`src/rtl/addr4u_mon_pkg.sv`:
```
// addr4u_mon_pkg: shared widths, FSM state type and golden adder model for the fault monitor
package addr4u_mon_pkg;
  localparam int OPW = 4;
  localparam int SUMW = 5;
  typedef enum logic {MON = 1'b0, ALARM = 1'b1} mon_state_t;
  function automatic logic [SUMW-1:0] golden_sum(input logic [OPW-1:0] a, input logic [OPW-1:0] b);
    return {1'b0, a} + {1'b0, b};
  endfunction
endpackage

```
`src/rtl/addr4u_fault_monitor_if.sv`:
```
// addr4u_fault_monitor_if: sample input and result output handshakes of the fault monitor
interface addr4u_fault_monitor_if;
  import addr4u_mon_pkg::*;
  logic            in_valid;
  logic            in_ready;
  logic [OPW-1:0]  a;
  logic [OPW-1:0]  b;
  logic [SUMW-1:0] dut_sum;
  logic            out_valid;
  logic            out_ready;
  logic [SUMW-1:0] out_sum;
  logic            out_err;
  modport master (output in_valid, a, b, dut_sum, out_ready, input in_ready, out_valid, out_sum, out_err);
  modport slave (input in_valid, a, b, dut_sum, out_ready, output in_ready, out_valid, out_sum, out_err);
endinterface

```
`src/rtl/addr4u_mon_window.sv`:
```
// addr4u_mon_window: per-window mismatch counting and sticky alarm FSM
module addr4u_mon_window
  import addr4u_mon_pkg::*;
#(
  parameter int WIN = 16,
  parameter int THRESH = 4
) (
  input  logic clk,
  input  logic rst_n,
  input  logic acc,
  input  logic mism,
  input  logic clr,
  output logic alarm
);
  localparam int CW = $clog2(WIN + 1);
  logic [CW-1:0] r_win_cnt;
  logic [CW-1:0] r_win_err;
  mon_state_t    r_state;
  logic [CW-1:0] w_err_nxt;
  logic          w_close;
  assign w_err_nxt = r_win_err + CW'(mism);
  assign w_close = r_win_cnt == CW'(WIN - 1);
  // Count accepted samples; the closing sample is included in the evaluation and both counters restart
  always_ff @(posedge clk or negedge rst_n) begin
    if (!rst_n) begin
      r_win_cnt <= '0;
      r_win_err <= '0;
      r_state   <= MON;
      alarm     <= 1'b0;
    end else if (clr) begin
      r_win_cnt <= '0;
      r_win_err <= '0;
      r_state   <= MON;
      alarm     <= 1'b0;
    end else if (acc) begin
      if (w_close) begin
        r_win_cnt <= '0;
        r_win_err <= '0;
        if (r_state == MON && w_err_nxt >= CW'(THRESH)) begin
          r_state <= ALARM;
          alarm   <= 1'b1;
        end
      end else begin
        r_win_cnt <= r_win_cnt + CW'(1);
        r_win_err <= w_err_nxt;
      end
    end
  end
endmodule

```
`src/rtl/addr4u_fault_monitor.sv`:
```
// addr4u_fault_monitor: checks a 4-bit adder result against a golden sum and tracks faults.
// Build option ADDR4U_MON_CORRECT_EN replaces a mismatching sum with the golden one.
module addr4u_fault_monitor
  import addr4u_mon_pkg::*;
#(
  parameter int CNT_W = 8,
  parameter int WIN = 16,
  parameter int THRESH = 4
) (
  input  logic                 clk,
  input  logic                 rst_n,
  input  logic                 clr,
  addr4u_fault_monitor_if.slave bus,
  output logic [CNT_W-1:0]     err_cnt,
  output logic                 alarm
);
  logic            r_out_valid;
  logic [SUMW-1:0] r_out_sum;
  logic            r_out_err;
  logic [SUMW-1:0] w_golden;
  logic [SUMW-1:0] w_sum;
  logic            w_mism;
  logic            w_acc;
  assign w_golden = golden_sum(bus.a, bus.b);
  assign w_mism = bus.dut_sum != w_golden;
  assign bus.in_ready = !r_out_valid || bus.out_ready;
  assign w_acc = bus.in_valid && bus.in_ready;
`ifdef ADDR4U_MON_CORRECT_EN
  assign w_sum = w_mism ? w_golden : bus.dut_sum;
`else
  assign w_sum = bus.dut_sum;
`endif
  assign bus.out_valid = r_out_valid;
  assign bus.out_sum = r_out_sum;
  assign bus.out_err = r_out_err;
  // Single-entry output register: load on accept, drain when taken, hold under stall
  always_ff @(posedge clk or negedge rst_n) begin
    if (!rst_n) begin
      r_out_valid <= 1'b0;
      r_out_sum   <= '0;
      r_out_err   <= 1'b0;
    end else if (w_acc) begin
      r_out_valid <= 1'b1;
      r_out_sum   <= w_sum;
      r_out_err   <= w_mism;
    end else if (bus.out_ready) begin
      r_out_valid <= 1'b0;
    end
  end
  // Lifetime mismatch count, saturating at all-ones; clr wins over counting
  always_ff @(posedge clk or negedge rst_n) begin
    if (!rst_n) err_cnt <= '0;
    else if (clr) err_cnt <= '0;
    else if (w_acc && w_mism && !(&err_cnt)) err_cnt <= err_cnt + CNT_W'(1);
  end
  addr4u_mon_window #(.WIN(WIN), .THRESH(THRESH)) u_window (
    .clk  (clk),
    .rst_n(rst_n),
    .acc  (w_acc),
    .mism (w_mism),
    .clr  (clr),
    .alarm(alarm)
  );
endmodule

```
`src/flat_wrapper.sv`:
```
// flat-port wrapper written by rule: the top's interface ports become plain ports
module addr4u_fault_monitor_flat import addr4u_mon_pkg::*;
#(
  parameter int CNT_W = 8,
  parameter int WIN = 16,
  parameter int THRESH = 4
)
  (clk, rst_n, clr, err_cnt, alarm, bus_in_valid, bus_a, bus_b, bus_dut_sum, bus_out_ready, bus_in_ready, bus_out_valid, bus_out_sum, bus_out_err);
  addr4u_fault_monitor_if bus_i ();
  input  logic clk;
  input  logic rst_n;
  input  logic clr;
  output logic [CNT_W-1:0] err_cnt;
  output logic alarm;
  input wire logic [$bits(bus_i.in_valid)-1:0] bus_in_valid;
  input wire logic [$bits(bus_i.a)-1:0] bus_a;
  input wire logic [$bits(bus_i.b)-1:0] bus_b;
  input wire logic [$bits(bus_i.dut_sum)-1:0] bus_dut_sum;
  input wire logic [$bits(bus_i.out_ready)-1:0] bus_out_ready;
  output wire logic [$bits(bus_i.in_ready)-1:0] bus_in_ready;
  output wire logic [$bits(bus_i.out_valid)-1:0] bus_out_valid;
  output wire logic [$bits(bus_i.out_sum)-1:0] bus_out_sum;
  output wire logic [$bits(bus_i.out_err)-1:0] bus_out_err;
  assign bus_i.in_valid = bus_in_valid;
  assign bus_i.a = bus_a;
  assign bus_i.b = bus_b;
  assign bus_i.dut_sum = bus_dut_sum;
  assign bus_i.out_ready = bus_out_ready;
  assign bus_in_ready = bus_i.in_ready;
  assign bus_out_valid = bus_i.out_valid;
  assign bus_out_sum = bus_i.out_sum;
  assign bus_out_err = bus_i.out_err;
  addr4u_fault_monitor #(.CNT_W(CNT_W), .WIN(WIN), .THRESH(THRESH)) u_core (.clk(clk), .rst_n(rst_n), .clr(clr), .bus(bus_i), .err_cnt(err_cnt), .alarm(alarm));
endmodule
```
`config.mk`:
```
export PLATFORM = asap7
export DESIGN_NAME = addr4u_fault_monitor_flat
export DESIGN_NICKNAME = d
export VERILOG_FILES = /design/src/rtl/addr4u_mon_pkg.sv /design/src/rtl/addr4u_fault_monitor_if.sv /design/src/rtl/addr4u_mon_window.sv /design/src/rtl/addr4u_fault_monitor.sv /design/src/flat_wrapper.sv
export SDC_FILE = /design/constraint.sdc
export NUM_CORES = 1
export LEC_CHECK = 0
export BUFFER_PORTS_ARGS = -buffer_cell BUFx4_ASAP7_75t_R
export CORE_UTILIZATION = 60
export CORNER = BC
export CTS_BUF_LIST = BUFx4_ASAP7_75t_R BUFx8_ASAP7_75t_R BUFx16f_ASAP7_75t_R
export CTS_CLUSTER_DIAMETER = 10
export DETAILED_ROUTE_END_ITERATION = 10
export PLACE_DENSITY = 0.95
export SYNTH_ARGS = -nofsm -noshare
export SYNTH_HDL_FRONTEND = slang
export SYNTH_SLANG_ARGS = --single-unit
```
`constraint.sdc`:
```
# times in ps, capacitances in fF
create_clock -name clk -period 340 [get_ports clk]
set_clock_uncertainty 10 [all_clocks]
set_input_delay 34 -clock clk [delete_from_list [all_inputs] [get_ports clk]]
set_output_delay 34 -clock clk [all_outputs]
set_load 1 [all_outputs]
```
== After elaboration in Yosys (flattened, before gate mapping) ==
Cells that the tools add are included.
Operators by class
  $add $sub $neg: 4
  $lt $le $gt $ge: 1
  eq/ne operators: 2
  muxes and demuxes: 14
  bitwise operators: 1
  reduce and logical (&&, ||, !) cells: 14
Operator list (number)
  $mux W5: 6
  $mux W8: 2
  $reduce_bool A2 Y1: 5
  $add A8 B1 Y8 const B: 1
  $reduce_and A8 Y1: 1
  $mux W1: 6
  $add A4 B4 Y5: 1
  $add A5 B1 Y5: 1
  $add A5 B1 Y5 const B: 1
  $eq A5 B4 Y1 const B: 1
  $ge A5 B3 Y1 const B: 1
  $ne A5 B5 Y1: 1
  $logic_and A1 B1 Y1: 4
  $reduce_and A3 Y1: 1
  $logic_not A1 Y1: 2
  $logic_or A1 B1 Y1: 1
  $not A1 Y1: 1
Storage, ports and cells
  register bits after elaboration: 26
  input bits: 18
  output and inout port bits: 17

== Depth between registers and ports, before layout ==
Gate-level depths: netlist of run 1.
  depth after elaboration: 9
  depth in mapped cells: 9

== Modules after synthesis ==
Synthesis of run 1 repeated with hierarchy kept, for this count alone.
Unflattened totals
  cell total of the unflattened synthesis: 175
  area, all modules: 23.970 um^2
By module, submodules not included
  addr4u_fault_monitor: instances 1, cells each 108, area an instance 14.609 um^2, sequential area each 5.686 um^2
  addr4u_mon_window: instances 1, cells each 67, area an instance 9.360 um^2, sequential area each 4.170 um^2

== Worst setup path before layout of run 1 ==
OpenSTA, ideal clock, no wires.
  path kind: input to register
  from: in bus_b[0]
  to: reg u_core.u_window.r_win_err[3]
  arrival time: 220.3 ps
  required time: 315.3 ps
  slack: 95.0 ps
  cell stages on the path: 9
  cell sequence: AND2x2 -> FAx1 -> XNOR2x2 -> XNOR2x1 -> OR3x1 -> AOI211x1 -> BUFx6f -> OR4x1 -> AO211x2
Between the ends
  word-level cells in the longest chain between the ends: 6
RTL lines
  from (decl): RTL line flat_wrapper.sv:17  | input wire logic [$bits(bus_i.b)-1:0] bus_b;
  $add A4 B4 Y5: RTL line addr4u_mon_pkg.sv:7  | return {1'b0, a} + {1'b0, b};
  $ne A5 B5 Y1: RTL line addr4u_fault_monitor.sv:25  | assign w_mism = bus.dut_sum != w_golden;
  $add A5 B1 Y5: RTL line addr4u_mon_window.sv:21  | assign w_err_nxt = r_win_err + CW'(mism);
  $mux W5: RTL line addr4u_mon_window.sv:36  | if (w_close) begin
  $mux W5: RTL line addr4u_mon_window.sv:35  | end else if (acc) begin
  $mux W5: RTL line addr4u_mon_window.sv:30  | end else if (clr) begin
  to (signal assigned): RTL line addr4u_mon_window.sv:45  | r_win_err <= w_err_nxt;
  to (decl): RTL line addr4u_mon_window.sv:17  | logic [CW-1:0] r_win_err;
No other way between the ends. The select of a mux whose other input is x is not followed.
A chain may end at the register's enable or synchronous reset.

== Final worst setup path of run 1 ==
  from: in bus_b[0]
  to: reg u_core.u_window.r_win_err[4]
Same word-level chain as after synthesis.

==> impl_metrics.py, run 1 <==
metrics = {
    "run_status": {
        "outcome": "completed",
    },
    "finish": {
        "layout.nets": 256,
        "multi_input_area_um2": 12.9,
        "regArea_um2": 9.86,
        "n_antenna_cell": 0,
        "fillers": 192,
        "postLayoutCoreUtil_pct": 77.5,
        "area_growth_pct": 24.0,
        "drive_gt1_share_pct": 30.1,
        "fin_area_um2": 30.6,
    },
    "sta": {
        "rsz0062_at_grt": "no",
        "finalCritPeriodShare_pct": 75.1,
        "slew-limit-headroom_pct": 62.4,
        "fin_tns_setup_ps": 0,
        "period_needed_ps": 255,
        "slew_viol_final": 0,
        "worst_pin_slew_ps": 120,
        "final-setup-viol-count": 0,
        "hold_viol_final": 0,
        "fmax_mhz": 3920,
    },
    "global_routing": {
        "grt_max_degree": 27,
        "grt_pass1_vias": 1728,
        "grt_first_pass_wirelength_um": 752,
        "grt_overflow_total": 0,
        "grtUsageTotal_pct": 8.35,
    },
    "routing": {
        "dr_wl_m3_um": 229,
        "drt-m2-wl_um": 148,
        "drtIter0Drc": 39,
        "routed_wl_um": 470,
        "wl_per_cell_um": 1.67,
        "wl_m4_um": 64,
        "antenna_left": 0,
        "drtPass1Iterations": 4,
        "via_per_inst": 6.87,
        "via_count": 1938,
        "drc": 0,
    },
    "yosys": {
        "synth-seq-cells": 26,
        "syn_area_um2": 24.7,
        "ys_seq_area_share_pct": 39.9,
        "postSynthCellCount": 177,
        "synth_warnings": 1,
        "ys_types": 32,
        "syn_avg_cell_area_um2": 0.140,
    },
    "clock_tree": {
        "root_buffer": "BUFx4",
        "clk_pin_slew_ps": 21,
        "cts_inserted_buffers": 3,
        "clkLatencyLatePin_ps": 41,
        "cts_tree": "done",
        "h-tree-depth": 1,
        "clk_path_buf_depth": 2,
        "clock_sinks": 26,
        "postCtsSetupBuffers": 0,
    },
    "worst_setup_path": {
        "path_max_fanout": 15,
        "rrSetupSlack_ps": 107,
        "cp.required_ps": 357,
        "cp_data_arrival_time_ps": 273,
        "critPathLaunch": "bus_b[0]",
        "startpoint_type": "input port",
        "r2r-end": "u_core.u_window.r_win_cnt[3]$_DFFE_PN0P_",
        "worstSetupEndpointType": "register",
        "path_class": "in2reg",
        "ff2ff_path_depth": 6,
        "r2r_start": "u_core.bus.out_valid$_DFFE_PN0P_",
    },
    "place": {
        "gp_congestion": 0.500,
        "dpl.hpwl_um": 362,
        "port_buffers": 34,
        "detailed_place.area_um2": 30.0,
    },
    "floorplanning": {
        "dieArea_um2": 70.8,
        "num_io_pins": 35,
        "die_width_um": 8.42,
        "die_y_um": 8.42,
        "core_area_um2": 39.6,
        "core.rowCount": 23,
        "start_util_pct": 62.5,
    },
    "flow_run": {
        "drv_cap": 0,
    },
    "hold_path": {
        "min_to": "u_core.bus.out_valid$_DFFE_PN0P_",
        "holdPathStages": 3,
        "hp-start": "bus_in_valid",
        "hp-class": "in2reg",
    },
    "power": {
        "p_per_area_mw_per_mm2": 7040,
        "ir_worst_vdd_v": 0.00301,
        "p_leak_nw": 15.5,
    },
}
-- routing by layer --
layer  share of wire (%)  up-vias  track usage (%)
M5                   6.0        0             3.02
M7                     0        -                0
M3                    49      163             16.7
M2                    31     1034             18.9
M6                     0        0                0
M4                    14       31             2.46
M1                     -      710                -
-- kinds of logic after synthesis --
logic type      share of synthesized area (%)
buf+inv                                  7.61
other cells                             0.177
fa+ha+maj                               0.826
xor+xnor                                 6.67
compound gates                           20.8
simple gates                             24.1
flops                                    39.9
-- cell usage after synthesis --
master,number,area (µm²)
AO21x1,13,1.14
OR4x1,6,0.612
OR5x1,3,0.350
XNOR2x1,3,0.525
INVx1,28,1.22
NAND3x1,1,0.160
AND3x1,21,1.84
XNOR2x2,7,1.12
AND5x1,3,0.350
AND4x1,4,0.408
OR2x2,3,0.262
AO22x1,1,0.131
BUFx2,7,0.510
OA21x2,5,0.510
AOI22x1,1,0.146
FAx1,1,0.204
AND2x2,3,0.262
TIEHIx1,1,0.0437
OAI22x1,1,0.146
OAI21x1,4,0.467
OR3x4,1,0.131
AO22x2,1,0.146
BUFx6f,1,0.146
AOI211x1,3,0.525
OA211x2,4,0.467
NOR2x1,3,0.262
NAND2x1,4,0.350
OR3x1,11,0.962
AO31x2,2,0.467
AO211x2,3,0.700
DFFASRHQNx1,26,9.86
AO221x1,2,0.292
-- layout make-up --
cell class	count	share of cell area, %
repair buffers	38	12.3
well taps	46	4.38
clock buffers	3	0.999
flip-flops and latches	26	32.2
clock inverters	1	0.238
tie cells	26	3.71
inverters	28	4.00
multi-input cells	114	42.2
-- flip-flops by register name (all words and copies together) (netlist names) --
| register | count |
|---|---|
| u_core.err_cnt | 8 |
| u_core.bus.out_err | 1 |
| u_core.u_window.r_win_cnt | 5 |
| u_core.bus.out_sum | 5 |
| u_core.bus.out_valid | 1 |
| u_core.u_window.r_state | 1 |
| u_core.u_window.r_win_err | 5 |
-- worst max-delay path, stage by stage --
cell      delay (ps)
BUFx4             18
AND2x2            17
FAx1              20
XNOR2x2           31
XNOR2x1           14
OR3x1             25
AOI211x1          53
OR5x1             34
AO211x2           21
-- timing repair --
item	CTS	global route
endpoints found under the hold margin	29	3
hold buffers	2	1
endpoints found under the setup margin	0	0
gates resized for setup	0	0
-- cells in the final DEF (no fill, tap or decap), drive strengths merged, types with 2 or more instances in the layout --
cell       instances
OR5                3
TIEHI             26
AND2               3
INV               29
AO211              3
AO21              13
AO22               2
AO221              2
DFFASRHQN         26
AO31               2
OAI21              4
NOR2               3
OR4                6
AOI211             3
XNOR2             10
OR3               12
OA21               5
NAND2              4
AND4               4
AND5               3
BUF               41
AND3              21
OA211              4
OR2                3
-- stage by stage --
| stage | std cells | power, W | hold WS, ps | setup WS [ps] |
|---|---|---|---|---|
| final | 282 | 0.000216 | 4.90 | 84.8 |
| after global routing | 282 | 0.000222 | 5.91 | 80.1 |
| after CTS | 281 | 0.000216 | 0.526 | 88.8 |
| after detailed placement | 275 | 0.000159 | 31.2 | 46.5 |
| after global placement | 275 | 0.000158 | 30.8 | 49.4 |
| after floorplan | 202 | 0.000136 | 7.10 | 95.0 |
-- power breakdown --
part / internal (W) / total, W / switching (W)
logic: 0.0000360 / 0.0000715 / 0.0000355
clock network: 0.0000230 / 0.0000576 / 0.0000347
registers: 0.0000814 / 0.0000866 / 0.00000527
-- worst max path at each step --
stage | depth (start not counted) | to
6_report | 9 | u_core.u_window.r_win_err[4]$_DFFE_PN0P_
5_1_grt | 9 | u_core.u_window.r_win_err[4]$_DFFE_PN0P_
4_1_cts | 9 | u_core.u_window.r_win_err[4]$_DFFE_PN0P_
3_5_place_dp | 9 | u_core.u_window.r_win_err[4]$_DFFE_PN0P_
3_3_place_gp | 9 | u_core.u_window.r_win_err[4]$_DFFE_PN0P_
2_1_floorplan | 9 | u_core.u_window.r_win_err[3]$_DFFE_PN0P_
(Power assumes the default switching activity.)
==> run 2: changes to the inputs <==
--- a/config.mk
+++ b/config.mk
@@ -5,13 +5,14 @@
 export SDC_FILE = /design/constraint.sdc
 export NUM_CORES = 1
 export LEC_CHECK = 0
+export ABC_AREA = 1
 export BUFFER_PORTS_ARGS = -buffer_cell BUFx4_ASAP7_75t_R
-export CORE_UTILIZATION = 60
+export CORE_UTILIZATION = 51
 export CORNER = BC
 export CTS_BUF_LIST = BUFx4_ASAP7_75t_R BUFx8_ASAP7_75t_R BUFx16f_ASAP7_75t_R
 export CTS_CLUSTER_DIAMETER = 10
 export DETAILED_ROUTE_END_ITERATION = 10
-export PLACE_DENSITY = 0.95
+export PLACE_DENSITY = 0.87
 export SYNTH_ARGS = -nofsm -noshare
 export SYNTH_HDL_FRONTEND = slang
 export SYNTH_SLANG_ARGS = --single-unit
==> constraint.sdc (replaced) <==
# times in ps, capacitances in fF
create_clock -name clk -period 230 [get_ports clk]
set_clock_uncertainty 10 [all_clocks]
set_input_delay 23 -clock clk [delete_from_list [all_inputs] [get_ports clk]]
set_output_delay 23 -clock clk [all_outputs]
set_load 1 [all_outputs]
==> run 2 against run 1 <==
Non-clock buffer count up 28; clock power up 52%; routed wire length down 11%; clock-buffer cell count unchanged; sequential share of layout area down 2.5 points; setup slack worse by 76 ps; hold slack worse by 2.9 ps; synthesized area down 1.2%; combinational power up 120%; sequential power up 63%; critical endpoint is now u_core.err_cnt[4]$_DFFE_PN0P_; largest power group is now combinational cells.
==> impl_metrics.py, run 2 <==
metrics = {
    "run_status": {
        "outcome": "completed",
    },
    "yosys": {
        "synth_top_cell_area_share_pct": 40.4,
        "synth_comb_area_leader": "simple AND/OR/NAND/NOR gates",
        "synth.area.top_cells": "DFFASRHQNx1 (40%), INVx1 (6.3%), NAND2x1 (5.7%)",
        "synth_fa_ha_area_share_pct": 0.836,
        "syn_avg_cell_area_um2": 0.135,
        "synth_largest_area_cell": "DFFASRHQNx1",
        "synth_warnings": 1,
        "synth-seq-cells": 26,
        "synth.most_common_cell": "INVx1",
        "synth_commonest_cells": "INVx1 (35), DFFASRHQNx1 (26), NAND2x1 (16)",
        "synth_xor_area_share_pct": 6.27,
        "synth-async-reset-ratio_pct": 100,
        "yosys.area_share.simple_pct": 23.7,
        "ys.flop_type": "DFFASRHQNx1",
        "syn_area_um2": 24.4,
        "synth_compound_area_share_pct": 20.5,
        "ys_types": 31,
        "postSynthCellCount": 181,
        "ys_seq_area_share_pct": 40.4,
    },
    "worst_setup_path": {
        "cp.required_ps": 248,
        "path_max_fanout": 7,
        "max_stage_delay_ps": 24,
        "worstSetupEndpointType": "register",
        "path_class": "in2reg",
        "startpoint_type": "input port",
        "crit_chain": "BUFx4 > NAND2x2 > INVx2 > FAx1 > INVx1 > NAND2x2 > AOI21x1 > XOR2x1 > NOR2x2 > NAND2x2 > AND2x4 > OA21x2 > BUFx3 > AOI21x1 > AOI211x1",
        "worst_path_max_delay_cell": "OA21x2",
        "cpMostUsedCell": "NAND2x2",
        "cp_data_arrival_time_ps": 239,
    },
    "place": {
        "dpl.hpwl_um": 344,
        "port_buffers": 34,
        "detailed_place.area_um2": 32.0,
        "gp_congestion": 0.507,
        "placed_cells": 307,
    },
    "routing": {
        "drt-m2-wl_um": 151,
        "routed_wl_um": 419,
        "via_per_inst": 5.69,
        "dr_wl_m3_um": 215,
        "drtIter0Drc": 15,
        "wl_per_cell_um": 1.30,
        "drc": 0,
        "wl_m4_um": 39,
        "drtPass1Iterations": 3,
        "via_count": 1838,
        "antenna_left": 0,
    },
    "finish": {
        "layout.nets": 293,
        "fin_area_um2": 33.2,
        "fin_cells": 323,
        "largest_reg_flops": 8,
        "mostFrequentLayoutCell": "BUFx4",
        "postLayoutCoreUtil_pct": 71.8,
        "area_growth_pct": 36.1,
        "n_antenna_cell": 0,
        "mostFrequentLayoutCells": "BUFx4 (37), INVx1 (34), DFFASRHQNx1 (26), TIEHIx1 (26), BUFx3 (21)",
        "drive_gt1_share_pct": 35.5,
        "top_register": "u_core.err_cnt",
        "fillers": 240,
    },
    "global_routing": {
        "grtUsageTotal_pct": 7.18,
        "grt_max_degree": 27,
        "grt_overflow_total": 0,
        "grt_first_pass_wirelength_um": 739,
        "grt_pass1_vias": 1792,
    },
    "sta": {
        "final-setup-viol-count": 0,
        "hold_slack_ps": 2.04,
        "finalCritPeriodShare_pct": 96.1,
        "slew_viol_final": 0,
        "slew-limit-headroom_pct": 74.5,
        "hold_viol_final": 0,
        "fmax_mhz": 4530,
        "period_needed_ps": 221,
        "worst_pin_slew_ps": 81.5,
    },
    "clock_tree": {
        "cts_tree": "done",
        "root_buffer": "BUFx4",
        "clk_pin_slew_ps": 20,
        "clkLatencyLatePin_ps": 41,
        "clk_path_buf_depth": 2,
        "clock_sinks": 26,
        "cts_inserted_buffers": 3,
        "h-tree-depth": 1,
    },
    "floorplanning": {
        "die_width_um": 8.92,
        "core.rowCount": 25,
        "num_io_pins": 35,
        "core_area_um2": 46.3,
        "dieArea_um2": 79.5,
        "die_y_um": 8.92,
        "start_util_pct": 52.7,
    },
    "flow_run": {
        "drv_cap": 0,
    },
    "power": {
        "power_w": 0.000386,
        "p_leak_nw": 17.5,
        "p_per_area_mw_per_mm2": 11600,
        "ir_worst_vdd_v": 0.00369,
    },
    "hold_path": {
        "hp-class": "in2reg",
    },
}
-- run 2: cell count changes after synthesis, moves of 5 or more --
cell,change
NAND2x1,+12
AND3x1,-12
AND2x2,+7
INVx1,+7
AOI21x1,+11
NOR2x1,+12
BUFx2,-5
OR3x1,-11
OR4x1,-6
XNOR2x2,-6
-- run 2: logic make-up after synthesis --
group / Yosys count
other: 1
AOI/OAI and AO/OA: 44
DFF: 26
adders and majority gates: 1
buffers and inverters: 40
and+or+nand+nor: 60
xor gates and xnor gates: 9
-- run 2: worst paths after layout --
path / from / to / slack, ps / cells after the start
hold reg to reg: u_core.u_window.r_state$_DFFE_PN0P_ / u_core.u_window.r_state$_DFFE_PN0P_ / 30 / 1
setup reg to reg: u_core.err_cnt[1]$_DFFE_PN0P_ / u_core.err_cnt[1]$_DFFE_PN0P_ / 11 / 9
setup / recovery: bus_b[0] / u_core.err_cnt[4]$_DFFE_PN0P_ / 9 / 15
min in group asynchronous: rst_n / u_core.u_window.r_win_err[4]$_DFFE_PN0P_ / 9 / 3
max in group asynchronous: rst_n / u_core.bus.out_sum[0]$_DFFE_PN0P_ / 182 / 3
hold / removal: bus_dut_sum[4] / u_core.bus.out_sum[4]$_DFFE_PN0P_ / 2 / 3
-- run 2: report_power, final --
group / internal, W / switching (W) / total (W)
clock: 0.0000340 / 0.0000533 / 0.0000873
combinational: 0.0000796 / 0.0000788 / 0.000158
sequential: 0.000130 / 0.0000103 / 0.000141
total: 0.000244 / 0.000142 / 0.000386
-- run 2: layout make-up --
type,instances,area [µm²],area share (%)
Clock buffer,3,0.306,0.921
Clock inverter,1,0.0729,0.219
Inverter,37,1.71,5.13
Multi-Input combinational cell,114,12.6,37.9
Sequential cell,26,9.86,29.7
Tap cell,50,1.46,4.39
Tie cell,26,1.14,3.42
Timing Repair Buffer,66,6.11,18.4
-- run 2: per-layer routing --
layer	GRT usage [%]	part of all wire [%]
M2	15.1	36
M3	15.3	51
M4	2.15	9.3
M5	2.25	3.1
M6	0	0
M7	0	0
-- run 2: timing repair --
item                                    CTS  global route
hold endpoints to repair                 37             0
endpoints found under the setup margin    0             4
hold buffers                             11             0
setup buffers                             0             1
gates resized for setup                   0             0
-- run 2: per-stage QoR --
step	TNS (ps)	setup slack, ps
global route	-0.871	-0.528
floorplan	-73.3	-18.4
detailed placement	-377	-40.1
CTS	0	2.71
global placement	-333	-35.4
finish	0	9.08
-- run 2: worst max-delay path: cells and delay by family --
family	cells	cell delay, ps
compound gates	4	57
xor+xnor	1	16
fa+ha+maj	1	19
buf+inv	4	58
simple gates	5	62
